## config.mk

```make
export PLATFORM = asap7
export DESIGN_NAME = add3_seq
export DESIGN_NICKNAME = d
export VERILOG_FILES = /design/src/rtl/add3_seq.sv
export SDC_FILE = /design/constraint.sdc
export NUM_CORES = 1
export LEC_CHECK = 0
export BUFFER_PORTS_ARGS = -buffer_cell BUFx2_ASAP7_75t_R
export CAP_MARGIN = 20
export CORE_UTILIZATION = 60
export CORNER = BC
export CTS_BUF_LIST = BUFx8_ASAP7_75t_R
export DETAILED_ROUTE_END_ITERATION = 8
export HOLD_SLACK_MARGIN = 5.0
export PLACE_DENSITY = 0.86
export SLEW_MARGIN = 20
export SYNTH_ARGS = -nofsm -noshare
export SYNTH_HDL_FRONTEND = slang
export SYNTH_SLANG_ARGS = --single-unit
```

## constraint.sdc

```tcl
# times in ps, capacitances in fF
create_clock -name i_clk -period 620 [get_ports i_clk]
set_clock_uncertainty 15 [all_clocks]
set_input_delay 0 -clock i_clk [delete_from_list [all_inputs] [get_ports i_clk]]
set_output_delay 0 -clock i_clk [all_outputs]
set_load 0.5 [all_outputs]
```

## src/rtl/add3_seq.sv

```systemverilog
// Digit-serial adder: one 3-bit ripple slice reused over DIGITS cycles, LSB digit first.
// Optional subtract mode is enabled by defining ADD3_SEQ_SUB_EN.

module add3 (
    input  logic [2:0] i_a,
    input  logic [2:0] i_b,
    input  logic       i_ci,
    output logic [2:0] o_s,
    output logic       o_co
);

    // Three chained full adders.
    always_comb begin : ripple
        logic c;
        o_s  = '0;
        c    = i_ci;
        for (int i = 0; i < 3; i++) begin
            o_s[i] = i_a[i] ^ i_b[i] ^ c;
            c      = (i_a[i] & i_b[i]) | (c & (i_a[i] ^ i_b[i]));
        end
        o_co = c;
    end

endmodule

module add3_seq #(
    parameter int unsigned DIGITS = 4
) (
    input  logic                  i_clk,
    input  logic                  i_rst_n,
    input  logic                  i_start,
    input  logic [3*DIGITS-1:0]   i_a,
    input  logic [3*DIGITS-1:0]   i_b,
    input  logic                  i_c_in,
`ifdef ADD3_SEQ_SUB_EN
    input  logic                  i_sub,
`endif
    output logic                  o_busy,
    output logic                  o_done,
    output logic [3*DIGITS-1:0]   o_sum,
    output logic                  o_c_out
);

    localparam int unsigned W  = 3 * DIGITS;
    localparam int unsigned CW = (DIGITS > 1) ? $clog2(DIGITS) : 1;
    localparam logic [CW-1:0] LAST = CW'(DIGITS - 1);

    typedef enum logic {
        IDLE = 1'b0,
        RUN  = 1'b1
    } state_t;

    state_t                   r_state;
    state_t                   w_state_nxt;
    logic                     w_accept;
    logic                     w_last;
    logic                     w_done_nxt;

    logic [CW-1:0]            r_cnt;
    logic [DIGITS-1:0][2:0]   r_ra;
    logic [DIGITS-1:0][2:0]   r_rb;
    logic [DIGITS-1:0][2:0]   r_sum;
    logic                     r_cy;
    logic                     r_c_out;
    logic                     r_busy;
    logic                     r_done;

    logic [2:0]               w_dig_a;
    logic [2:0]               w_dig_b;
    logic [2:0]               w_dig_s;
    logic                     w_dig_co;

    logic [W-1:0]             w_b_load;
    logic                     w_cy_load;

    // Operand B / carry-in as they are latched; subtract uses ~b + 1.
`ifdef ADD3_SEQ_SUB_EN
    assign w_b_load  = i_sub ? ~i_b : i_b;
    assign w_cy_load = i_sub ? 1'b1 : i_c_in;
`else
    assign w_b_load  = i_b;
    assign w_cy_load = i_c_in;
`endif

    assign w_dig_a = r_ra[r_cnt];
    assign w_dig_b = r_rb[r_cnt];

    add3 u_slice (
        .i_a  (w_dig_a),
        .i_b  (w_dig_b),
        .i_ci (r_cy),
        .o_s  (w_dig_s),
        .o_co (w_dig_co)
    );

    always_ff @(posedge i_clk or negedge i_rst_n) begin
        if (!i_rst_n) begin
            r_state <= IDLE;
        end else begin
            r_state <= w_state_nxt;
        end
    end

    always_comb begin
        w_state_nxt = r_state;
        w_accept    = 1'b0;
        w_last      = 1'b0;
        w_done_nxt  = 1'b0;
        case (r_state)
            IDLE: begin
                if (i_start) begin
                    w_accept    = 1'b1;
                    w_state_nxt = RUN;
                end
            end
            RUN: begin
                if (r_cnt == LAST) begin
                    w_last      = 1'b1;
                    w_done_nxt  = 1'b1;
                    w_state_nxt = IDLE;
                end
            end
            default: w_state_nxt = IDLE;
        endcase
    end

    // Operand latch on accept, one digit written per RUN cycle.
    always_ff @(posedge i_clk or negedge i_rst_n) begin
        if (!i_rst_n) begin
            r_cnt   <= '0;
            r_ra    <= '0;
            r_rb    <= '0;
            r_sum   <= '0;
            r_cy    <= 1'b0;
            r_c_out <= 1'b0;
        end else if (w_accept) begin
            r_cnt   <= '0;
            r_ra    <= i_a;
            r_rb    <= w_b_load;
            r_cy    <= w_cy_load;
            r_sum   <= '0;
            r_c_out <= 1'b0;
        end else if (r_state == RUN) begin
            r_sum[r_cnt] <= w_dig_s;
            r_cy         <= w_dig_co;
            if (w_last) begin
                r_c_out <= w_dig_co;
            end else begin
                r_cnt <= r_cnt + CW'(1);
            end
        end
    end

    always_ff @(posedge i_clk or negedge i_rst_n) begin
        if (!i_rst_n) begin
            r_busy <= 1'b0;
            r_done <= 1'b0;
        end else begin
            r_busy <= (w_state_nxt == RUN);
            r_done <= w_done_nxt;
        end
    end

    assign o_busy  = r_busy;
    assign o_done  = r_done;
    assign o_sum   = r_sum;
    assign o_c_out = r_c_out;

endmodule

```

After elaboration in Yosys (flattened, before gate mapping)
Cells that the tools add are included.
Cells by class
  add/sub/neg operators: 1
  $lt $le $gt $ge: 2
  equality and inequality tests: 2
  mux-type cells: 23
  bitwise operators: 16
  reductions and logical operators: 5
Operator list (count)
  $mux 12: 2
  $bmux 3 s2: 2
  $bwmux 12: 1
  $mux 1: 10
  $mux 3: 3
  $and 1x1->1: 6
  $demux 3 s2: 1
  $mux 2: 3
  $xor 1x1->1: 6
  $reduce_and 2->1: 2
  $reduce_bool 2->1: 2
  $lt 2x3->1 const B: 1
  $or 1x1->1: 3
  $add 2x1->2 const B: 1
  $eq 2x2->1 const B: 1
  $ge 2x1->1 const B: 1
  $ne 2x2->1 const B: 1
  $pmux 1 s2: 1
  $logic_and 1x1->1: 1
  $not 1->1: 1
Word-level totals
  register bits: 42
  input port bits: 28
  output and inout bits: 15
  logic and storage cells: 66

Logic depth before layout (Yosys ltp)
Gate-level depths: netlist of run 1.
  depth after elaboration: 12
  mapped depth: 11
  mapped depth without buffers: 10

Cells and area by module
Synthesis of run 1 repeated with hierarchy kept, for this count alone.
Second synthesis, totals
  cell total of the unflattened synthesis: 225
  area total of the unflattened synthesis: 32.790 um2
By module, submodules not included
  add3_seq: instances 1, cells each 216, area an instance 31.741 um2
  add3: instances 1, cells each 9, area an instance 1.050 um2

Worst setup path after synthesis of run 1
Ideal clock, no wire load.
  path type: register to register
  start: register r_cnt[0]
  end: register r_sum (netlist bit o_sum[5])
  setup time: 14.7 ps
  arrival: 266.1 ps
  required time: 590.3 ps
  slack: 324.2 ps
  stages on the path, launching flop included: 12
  clock period less this slack: 295.8 ps
  cells stage by stage: DFFASRHQNx1 > BUFx3 > NAND2x1 > OA211x2 > NOR2x1 > FAx1 > FAx1 > INVx1 > FAx1 > NOR2x1 > AO33x2 > AO21x1
Between the ends
  word-level cells in the longest chain between the ends: 11
  elaborated cells between the ends (all ways): 22
  those cells by class: order compare (2); mux (9); bitwise (10); reduce/logical (1)
Ends and longest elaborated chain
  start: declaration: RTL line 59  | logic [CW-1:0] r_cnt;
  start signal: assignment: RTL line 149  | r_cnt <= r_cnt + CW'(1);
  $bmux 3 s2 (on tied branches): RTL line 85, 86
  $mux 3 (on tied branches): RTL line 85, 86
  $xor 1x1->1: RTL line 19  | c = (i_a[i] & i_b[i]) | (c & (i_a[i] ^ i_b[i]));
  $and 1x1->1: RTL line 19
  $or 1x1->1: RTL line 19
  $and 1x1->1: RTL line 19
  $or 1x1->1: RTL line 19
  $xor 1x1->1: RTL line 18  | o_s[i] = i_a[i] ^ i_b[i] ^ c;
  $bwmux 12 *: RTL line 144  | r_sum[r_cnt] <= w_dig_s;
  $mux 12 *: RTL line 143  | end else if (r_state == RUN) begin
  $mux 12 *: RTL line 136  | end else if (w_accept) begin
  end signal: indexed assignment: RTL line 144
  end: declaration: RTL line 62  | logic [DIGITS-1:0][2:0] r_sum;
Every way passes the cells marked *; elsewhere a longest branch is shown, timed or not. The select of a mux whose other input is x is not followed.
A chain may end at the register's enable or synchronous reset.

Worst setup path in the final report of run 1
Ends and elaborated chain as after synthesis.

==> flow_metrics.tcl, run 1 <==
set metrics [dict create \
    outcome "completed" \
    mappedNetlistArea_um2 32.85 \
    synth.lib_cells_used.distinct 34 \
    ys_warn_count 1 \
    pin_count_of_the_biggest_net_entering_global_routing 43 \
    cts.root.buffer_cell "BUFx8_ASAP7_75t_R" \
    resized_cells_post_cts 0 \
    max-vdd-ir-drop_uv 4126 \
    critical-path-slowest-cell "DFFASRHQNx1_ASAP7_75t_R" \
    max-clock-path-buffers 2 \
    setup-violations-final 0 \
    critical_path.most_common_cell "FAx1_ASAP7_75t_R" \
    ys_seq_elements 42 \
    critical_path.startpoint_type "flip-flop" \
    route.final.wire_length_um 823 \
    synth.top_cells.by_area "DFFASRHQNx1_ASAP7_75t_R, AO21x1_ASAP7_75t_R, NAND2x1_ASAP7_75t_R, OA21x2_ASAP7_75t_R, OA211x2_ASAP7_75t_R" \
    setup-tns-final_ps 0 \
    syn_inst 221 \
    initial_util_pct 61.36 \
    io_buffers 42 \
    synth_commonest_cells "DFFASRHQNx1_ASAP7_75t_R, INVx1_ASAP7_75t_R, AO21x1_ASAP7_75t_R, NAND2x1_ASAP7_75t_R, OA21x2_ASAP7_75t_R" \
    slew_viol_final 0 \
    cts.repair_timing.setup_buffer_count 0 \
    grt_first_pass_wirelength_um 1269 \
    htreeDepth 2 \
    critPathMaxFanout 33 \
    global_route.overflow_total 0 \
    grt_setup_unrepaired "false" \
    hold_path_class "input port to asynchronous set/reset pin" \
    pre_cts_ws_ps 252.5 \
    postSynth.topFlopCell "DFFASRHQNx1_ASAP7_75t_R" \
    clock_insertion_delay_at_the_later_pin_of_the_skew_report_ps 38 \
    worstMarginPinSlew_ps 199.0 \
    drt.antenna.violating_nets 0 \
    timing.rr.start "r_cnt[0]$_DFFE_PN0P_" \
    max_cap_violations 0 \
    synth_most_common_cell "DFFASRHQNx1_ASAP7_75t_R" \
    floorplan_die_area_um2 88.34 \
    r2r-end "o_sum[5]$_DFFE_PN0P_" \
    via_count 2909 \
    m2Wirelength_um 212 \
    setup_slack_ps 228.7 \
    fp.coreArea_um2 53.54 \
    clk_transition_reported_paths_ps 12 \
    synthToLayoutAreaGrowth_pct 39.46 \
    synthesis.area_per_instance_um2 0.1486 \
    clock-sinks 42 \
    required_ps 637 \
    dominant_delay_contributor_by_cell_family_on_the_critical_path "flip-flops" \
    wl_m3_um 471 \
    detail_route.iter0.violations 69 \
    dp.final_hpwl_um 414.9 \
    hold_viol_final 0 \
    async_flop_share_pct 100.0 \
    wire_per_inst_um 1.813 \
    rrSetupSlack_ps 229 \
    chipWidth_um 9.399 \
    worstPathBufferInverterCount 1 \
    crit_path_max_incr_delay_ps 116 \
    num_antenna_cells 0 \
    fmax_mhz 2556 \
    worst_case_headroom_to_the_max_slew_limit_pct 37.82 \
    arrival_ps 408 \
    crit_path_category "flip-flop to flip-flop" \
    final_clock_period_utilization_by_the_worst_path_pct 63.11 \
    leakage_component_of_the_power_nw 22.23 \
    cts_buffers 5 \
    yosysSeqAreaShare_pct 48.47 \
    drive_above_1_share_pct 48.75 \
    gp_routability_congestion 0.5313 \
    firstDrtPassIters 4 \
    worstRegToRegCells 10 \
    tmin_final_ps 391.3 \
    cellPowerDensity_nw_per_um2 14960 \
    setup.worst_path.end_class "flip-flop" \
    first_global_vias 2739 \
    die_y_um 9.399 \
    grt_usage_pct 11.61 \
    cts_tree "done" \
    crit_path_cell_chain "NAND2x1, OA211x2, NOR2x1, FAx1, FAx1, INVx1, FAx1, NOR2x1, AO33x2, AO21x1" \
    synthDominantCellAreaShare_pct 48.47 \
    final_net_count 432 \
    placement_rows 27 \
    avgViaCountPerCell 6.407 \
    drc 0 \
    m4_wirelength_um 109 \
    boundaryPins 43 \
    yosys.area.top_type "DFFASRHQNx1_ASAP7_75t_R" \
]
-- sequential cells by signal (all words and copies together), names as in the netlist --
signal / count
o_busy: 1
o_c_out: 1
o_done: 1
o_sum: 12
r_cnt: 2
r_cy: 1
r_ra: 12
r_rb: 12
-- timing repair --
item                       in CTS  in global routing
hold endpoints to repair       70                  4
setup endpoints to repair       0                  0
hold buffers                  101                  4
-- worst max path at each step --
stage | from | end | slack (ps) | cells past startpoint
2_1_floorplan | r_cnt[0]$_DFFE_PN0P_ | o_sum[5]$_DFFE_PN0P_ | 324 | 11
3_3_place_gp | r_cnt[0]$_DFFE_PN0P_ | o_sum[5]$_DFFE_PN0P_ | 257 | 10
3_5_place_dp | r_cnt[0]$_DFFE_PN0P_ | o_sum[5]$_DFFE_PN0P_ | 252 | 10
4_1_cts | r_cnt[0]$_DFFE_PN0P_ | o_sum[5]$_DFFE_PN0P_ | 250 | 10
5_1_grt | r_cnt[0]$_DFFE_PN0P_ | o_sum[5]$_DFFE_PN0P_ | 220 | 10
6_report | r_cnt[0]$_DFFE_PN0P_ | o_sum[5]$_DFFE_PN0P_ | 229 | 10
-- worst min-delay path, delay by kind of cell --
kind	cells	cell delay [ps]
buffers and inverters	4	86
-- layout make-up --
cell class	count	area, um2
sequential	42	15.92
multi-input combinational	130	13.15
timing repair buffer	147	10.72
fill	205	7.727
tie	42	1.837
tap	54	1.575
inverter	33	1.560
clock buffer	6	1.050
-- cell families after synthesis --
kind of cell    after synthesis  share of synthesized area (%)
compound gates               67                          21.75
simple gates                 60                          16.42
other cells                   1                         0.1332
buf+inv                      48                          11.36
flops                        42                          48.47
fa+ha+maj                     3                          1.864
-- where the power goes --
part	internal [mW]	switching, mW	total [mW]
registers	0.169	0.0611	0.230
logic	0.203	0.175	0.378
clock network	0.0438	0.0331	0.0769
total	0.416	0.269	0.685
-- metrics by stage --
stage	std cells	instance area, um2	hold slack (ps)	total power, mW	util, %
floorplan	262	34.64	-31.90	0.5205	-
global placement	343	37.11	1.330	0.5370	69.31
detailed placement	343	37.11	1.410	0.5411	69.31
CTS	450	45.52	-2.092	0.6659	85.02
global route	454	45.81	8.909	0.7005	85.57
finish	454	45.81	6.507	0.6854	85.57
-- placed cells by master, fill, tap and decap left out, drive strengths merged --
cell type,instances
AOI21,1
AND4,1
AO221,5
INV,33
OR2,1
AND3,14
NOR2,12
AND2,3
FA,3
NAND2,25
AO22,1
AO32,2
OA21,15
OAI21,2
OAI22,1
DFFASRHQN,42
BUF,153
AO33,2
AO21,25
TIEHI,42
OA211,13
OR3,4
-- metal layers --
| metal | up-vias | share of wire (%) | GRT usage, % |
|---|---|---|---|
| M7 | - | 0 | 0 |
| M6 | 0 | 0 | 0 |
| M5 | 0 | 3.5 | 3.262 |
| M4 | 35 | 13 | 3.586 |
| M3 | 317 | 57 | 26.78 |
| M2 | 1512 | 26 | 22.41 |
| M1 | 1045 | - | - |
Note: power is estimated with default switching activity, not from simulation.
==> run 2, diff against run 1 <==
Settings changed: CORE_UTILIZATION 60 to 58, PLACE_DENSITY 0.86 to 0.84.
Clock period 620 ps to 380 ps, I/O delays scaled along.
==> flow_metrics.tcl, run 2 (synthesis gave the netlist of run 1 again) <==
set metrics [dict create \
    outcome "completed" \
    hold_viol_final 0 \
    required_ps 389 \
    avgViaCountPerCell 6.359 \
    pin_count_of_the_biggest_net_entering_global_routing 43 \
    drive_above_1_share_pct 49.01 \
    global_route.overflow_total 0 \
    final.hold.worst_slack_ps 4.064 \
    final_net_count 437 \
    first_global_vias 2763 \
    place_inst 348 \
    initial_util_pct 60.47 \
    worstRegToRegCells 10 \
    critPathMaxFanout 15 \
    timing.rr.start "r_cnt[0]$_DFFE_PN0P_" \
    r2r-end "o_sum[5]$_DFFE_PN0P_" \
    wire_per_inst_um 1.850 \
    io_buffers 42 \
    crit_path_cell_chain "BUFx3, NAND2x1, OA211x2, AO21x1, FAx1, INVx1, FAx1, NOR2x1, AO33x2, AO21x1" \
    arrival_ps 336 \
    crit_path_max_incr_delay_ps 78 \
    chipWidth_um 9.525 \
    cts_buffers 5 \
    placement_rows 27 \
    fraction_of_power_spent_switching_nets_pct 39.71 \
    hold_path_class "input port to asynchronous set/reset pin" \
    gp_routability_congestion 0.5363 \
    layout_common_cells "BUFx2_ASAP7_75t_R, DFFASRHQNx1_ASAP7_75t_R, TIEHIx1_ASAP7_75t_R" \
    route.final.wire_length_um 851 \
    fmax_mhz 3051 \
    dp.final_hpwl_um 417.4 \
    clock_power_share_pct 10.6 \
    cellPowerDensity_nw_per_um2 24070 \
    cts.root.buffer_cell "BUFx8_ASAP7_75t_R" \
    critical_path.startpoint_type "flip-flop" \
    final_cell_count_no_fill 460 \
    synthToLayoutAreaGrowth_pct 40.52 \
    layout.cells.most_common "BUFx2_ASAP7_75t_R" \
    detail_route.iter0.violations 150 \
    grt_usage_pct 11.79 \
    fp.coreArea_um2 54.33 \
    setup.worst_path.end_class "flip-flop" \
    finalInstanceArea_um2 46.16 \
    grt_first_pass_wirelength_um 1314 \
    clock-sinks 42 \
    via_count 2925 \
    setup-tns-final_ps 0 \
    cts_tree "done" \
    die_y_um 9.525 \
    slew_viol_final 0 \
    tmin_final_ps 327.7 \
    setup_slack_ps 52.29 \
    max-clock-path-buffers 2 \
    netSwitchingPower_uw 441.2 \
    fill_cell_instance_count_of_the_final_layout 182 \
    leakage_component_of_the_power_nw 22.43 \
    drc 0 \
    boundaryPins 43 \
    setup-violations-final 0 \
    crit_path_category "flip-flop to flip-flop" \
    drt.antenna.violating_nets 0 \
    max_cap_violations 0 \
    rrSetupSlack_ps 52 \
    grt_setup_unrepaired "false" \
    num_antenna_cells 0 \
    floorplan_die_area_um2 90.73 \
    power_frac_seq_pct 30.4 \
    critical-path-slowest-cell "DFFASRHQNx1_ASAP7_75t_R" \
    clk_transition_reported_paths_ps 12 \
    firstDrtPassIters 4 \
    clock_insertion_delay_at_the_later_pin_of_the_skew_report_ps 36 \
    max-vdd-ir-drop_uv 6435 \
    pwr-share-comb_pct 59.0 \
    worstMarginPinSlew_ps 141.2 \
    power.total_mw 1.111 \
    cts.repair_timing.setup_buffer_count 0 \
    htreeDepth 2 \
    cell_internal_pwr_uw 669.9 \
    worst_case_headroom_to_the_max_slew_limit_pct 55.86 \
    layout.core_utilization_pct 84.97 \
    placed_cell_area_um2 37.54 \
    pre_cts_ws_ps 62.39 \
    final_clock_period_utilization_by_the_worst_path_pct 86.24 \
]
-- run 2: how the worst max path moves through the flow --
stage / slack (ps) / endpoint / depth (start not counted) / start
CTS: 60 / o_sum[5]$_DFFE_PN0P_ / 10 / r_cnt[0]$_DFFE_PN0P_
global placement: 66 / o_sum[5]$_DFFE_PN0P_ / 10 / r_cnt[0]$_DFFE_PN0P_
finish: 52 / o_sum[5]$_DFFE_PN0P_ / 10 / r_cnt[0]$_DFFE_PN0P_
floorplan: 84 / o_sum[5]$_DFFE_PN0P_ / 11 / r_cnt[0]$_DFFE_PN0P_
global route: 44 / o_sum[5]$_DFFE_PN0P_ / 10 / r_cnt[0]$_DFFE_PN0P_
detailed placement: 62 / o_sum[5]$_DFFE_PN0P_ / 10 / r_cnt[0]$_DFFE_PN0P_
-- run 2: metal layers --
layer | routed length, um | global-route usage [%] | share of wire, %
M7 | 0 | 0 | 0
M3 | 474 | 27.52 | 56
M5 | 33 | 4.031 | 3.9
M2 | 240 | 22.19 | 28
M6 | 0 | 0 | 0
M4 | 103 | 3.124 | 12
-- run 2: final cells by class --
cell class / count / area (um2) / share of cell area (%)
Inverter: 33 / 1.560 / 3.380
Multi-Input combinational cell: 130 / 13.15 / 28.49
Clock buffer: 5 / 0.8748 / 1.895
Sequential cell: 42 / 15.92 / 34.49
Timing Repair Buffer: 152 / 11.15 / 24.16
Tap cell: 54 / 1.575 / 3.411
Clock inverter: 2 / 0.08748 / 0.1895
Tie cell: 42 / 1.837 / 3.980
-- run 2: what timing repair did --
item / 4_1_cts / 5_1_grt
endpoints found under the setup margin: 0 / 0
hold buffers: 101 / 4
resized for setup: 0 / 0
endpoints found under the hold margin: 70 / 4
-- run 2: power by group through the flow --
| stage | registers, mW | clock network, mW | logic, mW |
|---|---|---|---|
| floorplan | 0.322 | 0 | 0.527 |
| global placement | 0.336 | 0 | 0.545 |
| detailed placement | 0.337 | 0 | 0.551 |
| CTS | 0.334 | 0.114 | 0.633 |
| global route | 0.341 | 0.120 | 0.675 |
| finish | 0.338 | 0.118 | 0.656 |
-- run 2: worst max-delay path, delay by kind of cell (launching register included) --
family,cells,cell delay (ps)
AO/OA/AOI/OAI,4,85
adder cells (fa/ha/maj),2,63
buffers and inverters,2,45
flip-flops,1,78
AND/OR/NAND/NOR,2,26
==> run 3, diff against run 2 <==
Settings changed: CORE_UTILIZATION 58 to 60, PLACE_DENSITY 0.84 to 0.86, REMOVE_ABC_BUFFERS set to 1.
Clock period 380 ps to 390 ps, I/O delays scaled along.
==> flow_metrics.tcl, run 3 (synthesis gave the netlist of run 1 again) <==
set metrics [dict create \
    outcome "completed" \
    required_ps 398 \
    drt.antenna.violating_nets 0 \
    clock-sinks 42 \
    avgViaCountPerCell 6.354 \
    global_route.overflow_total 0 \
    tmin_final_ps 328.7 \
    synthToLayoutAreaGrowth_pct 40.30 \
    pin_count_of_the_biggest_net_entering_global_routing 43 \
    grt_first_pass_wirelength_um 1297 \
    hold_viol_final 0 \
    m3_usage_pct 25.17 \
    final_clock_period_utilization_by_the_worst_path_pct 84.27 \
    via_count 2904 \
    cts.repair_timing.setup_buffer_count 0 \
    chipWidth_um 9.399 \
    dp.final_hpwl_um 400.7 \
    placement_rows 27 \
    drc 0 \
    detail_route.iter0.violations 75 \
    worstMarginPinSlew_ps 135.4 \
    leakage_component_of_the_power_nw 22.44 \
    setup.worst_path.end_class "flip-flop" \
    io_buffers 42 \
    m2_usage_pct 24.04 \
    cts.root.buffer_cell "BUFx8_ASAP7_75t_R" \
    grt_setup_unrepaired "false" \
    first_global_vias 2732 \
    cts_tree "done" \
    timing.rr.start "r_cnt[0]$_DFFE_PN0P_" \
    layout.core_utilization_pct 86.08 \
    cts_buffers 5 \
    max-vdd-ir-drop_uv 6773 \
    die_y_um 9.399 \
    drive_above_1_share_pct 49.13 \
    worst_case_headroom_to_the_max_slew_limit_pct 57.68 \
    busiest_layer "M3" \
    num_antenna_cells 0 \
    layout_common_cells "BUFx2_ASAP7_75t_R, DFFASRHQNx1_ASAP7_75t_R, TIEHIx1_ASAP7_75t_R" \
    layout.cells.most_common "BUFx2_ASAP7_75t_R" \
    crit_path_category "flip-flop to flip-flop" \
    setup-violations-final 0 \
    fmax_mhz 3043 \
    clock_insertion_delay_at_the_later_pin_of_the_skew_report_ps 36 \
    cellPowerDensity_nw_per_um2 23400 \
    hold_path_class "input port to asynchronous set/reset pin" \
    gr-usage-m4_pct 3.540 \
    cts_hold_repair.buffers 101 \
    resized_cells_post_cts 0 \
    slew_viol_final 0 \
    final_net_count 435 \
    critical_path.startpoint_type "flip-flop" \
    critPathMaxFanout 12 \
    wire_per_inst_um 1.764 \
    firstDrtPassIters 5 \
    max_cap_violations 0 \
    floorplan_die_area_um2 88.34 \
    grt_usage_pct 11.49 \
    cp-startpoint "r_cnt[0]$_DFFE_PN0P_" \
    initial_util_pct 61.36 \
    arrival_ps 336 \
    boundaryPins 43 \
    fp.coreArea_um2 53.54 \
    setup-tns-final_ps 0 \
    gp_routability_congestion 0.5243 \
    route.final.wire_length_um 806 \
    clk_transition_reported_paths_ps 12 \
    htreeDepth 2 \
    max-clock-path-buffers 2 \
]
==> run 3: changes by cell type in the layout (fill, tap and decap cells not counted), sizes merged <==
cell / before / now
INV: 35 / 33
BUF: 157 / 156
==> run 3: power breakdown <==
part	internal (mW)	total, mW	switching, mW
Clock	0.0696	0.121	0.0514
Sequential	0.269	0.325	0.0570
Combinational	0.318	0.632	0.314
==> run 3: per-stage QoR <==
| step | hold slack (ps) | setup slack (ps) | cells | instance area, um2 | power (mW) |
|---|---|---|---|---|---|
| floorplan | -31.90 | 41.76 | 247 | 32.47 | 0.7730 |
| global placement | 1.327 | 81.08 | 347 | 37.46 | 0.8519 |
| detailed placement | 1.412 | 74.64 | 347 | 37.46 | 0.8611 |
| CTS | -1.061 | 72.55 | 454 | 45.87 | 1.053 |
| global route | 10.06 | 57.28 | 457 | 46.09 | 1.103 |
| finish | 6.814 | 61.33 | 457 | 46.09 | 1.078 |
==> run 3: path summary, 6_finish.rpt <==
kind / to / slack, ps / cells after the start
min in group i_clk: r_rb[0]$_DFFE_PN0P_ / 10 / 6
setup reg to reg: o_sum[5]$_DFFE_PN0P_ / 61 / 10
setup / recovery: o_sum[5]$_DFFE_PN0P_ / 61 / 10
max in group asynchronous: r_ra[3]$_DFFE_PN0P_ / 326 / 4
hold reg to reg: o_sum[1]$_DFFE_PN0P_ / 23 / 1
hold / removal: r_ra[7]$_DFFE_PN0P_ / 7 / 4
==> run 3: final cells by class <==
class / instances / area, um2
flip-flops and latches: 42 / 15.92
tie cells: 42 / 1.837
inverters: 33 / 1.560
multi-input cells: 130 / 13.15
fillers: 179 / 7.450
well taps: 54 / 1.575
clock buffers: 6 / 1.050
repair buffers: 150 / 10.99
==> run 3: critical path: stages (launching register included) <==
cell	delay, ps
DFFASRHQNx1_ASAP7_75t_R	72
BUFx3_ASAP7_75t_R	33
NAND2x1_ASAP7_75t_R	8
OA211x2_ASAP7_75t_R	26
AO21x1_ASAP7_75t_R	21
FAx1_ASAP7_75t_R	18
INVx1_ASAP7_75t_R	14
FAx1_ASAP7_75t_R	47
NOR2x1_ASAP7_75t_R	19
AO33x2_ASAP7_75t_R	25
AO21x1_ASAP7_75t_R	13
==> run 3: layer usage <==
metal	wire length, um	vias to the layer above
M2	238	1511
M7	0	-
M5	27	0
M4	116	33
M3	424	309
M6	0	0
M1	-	1051
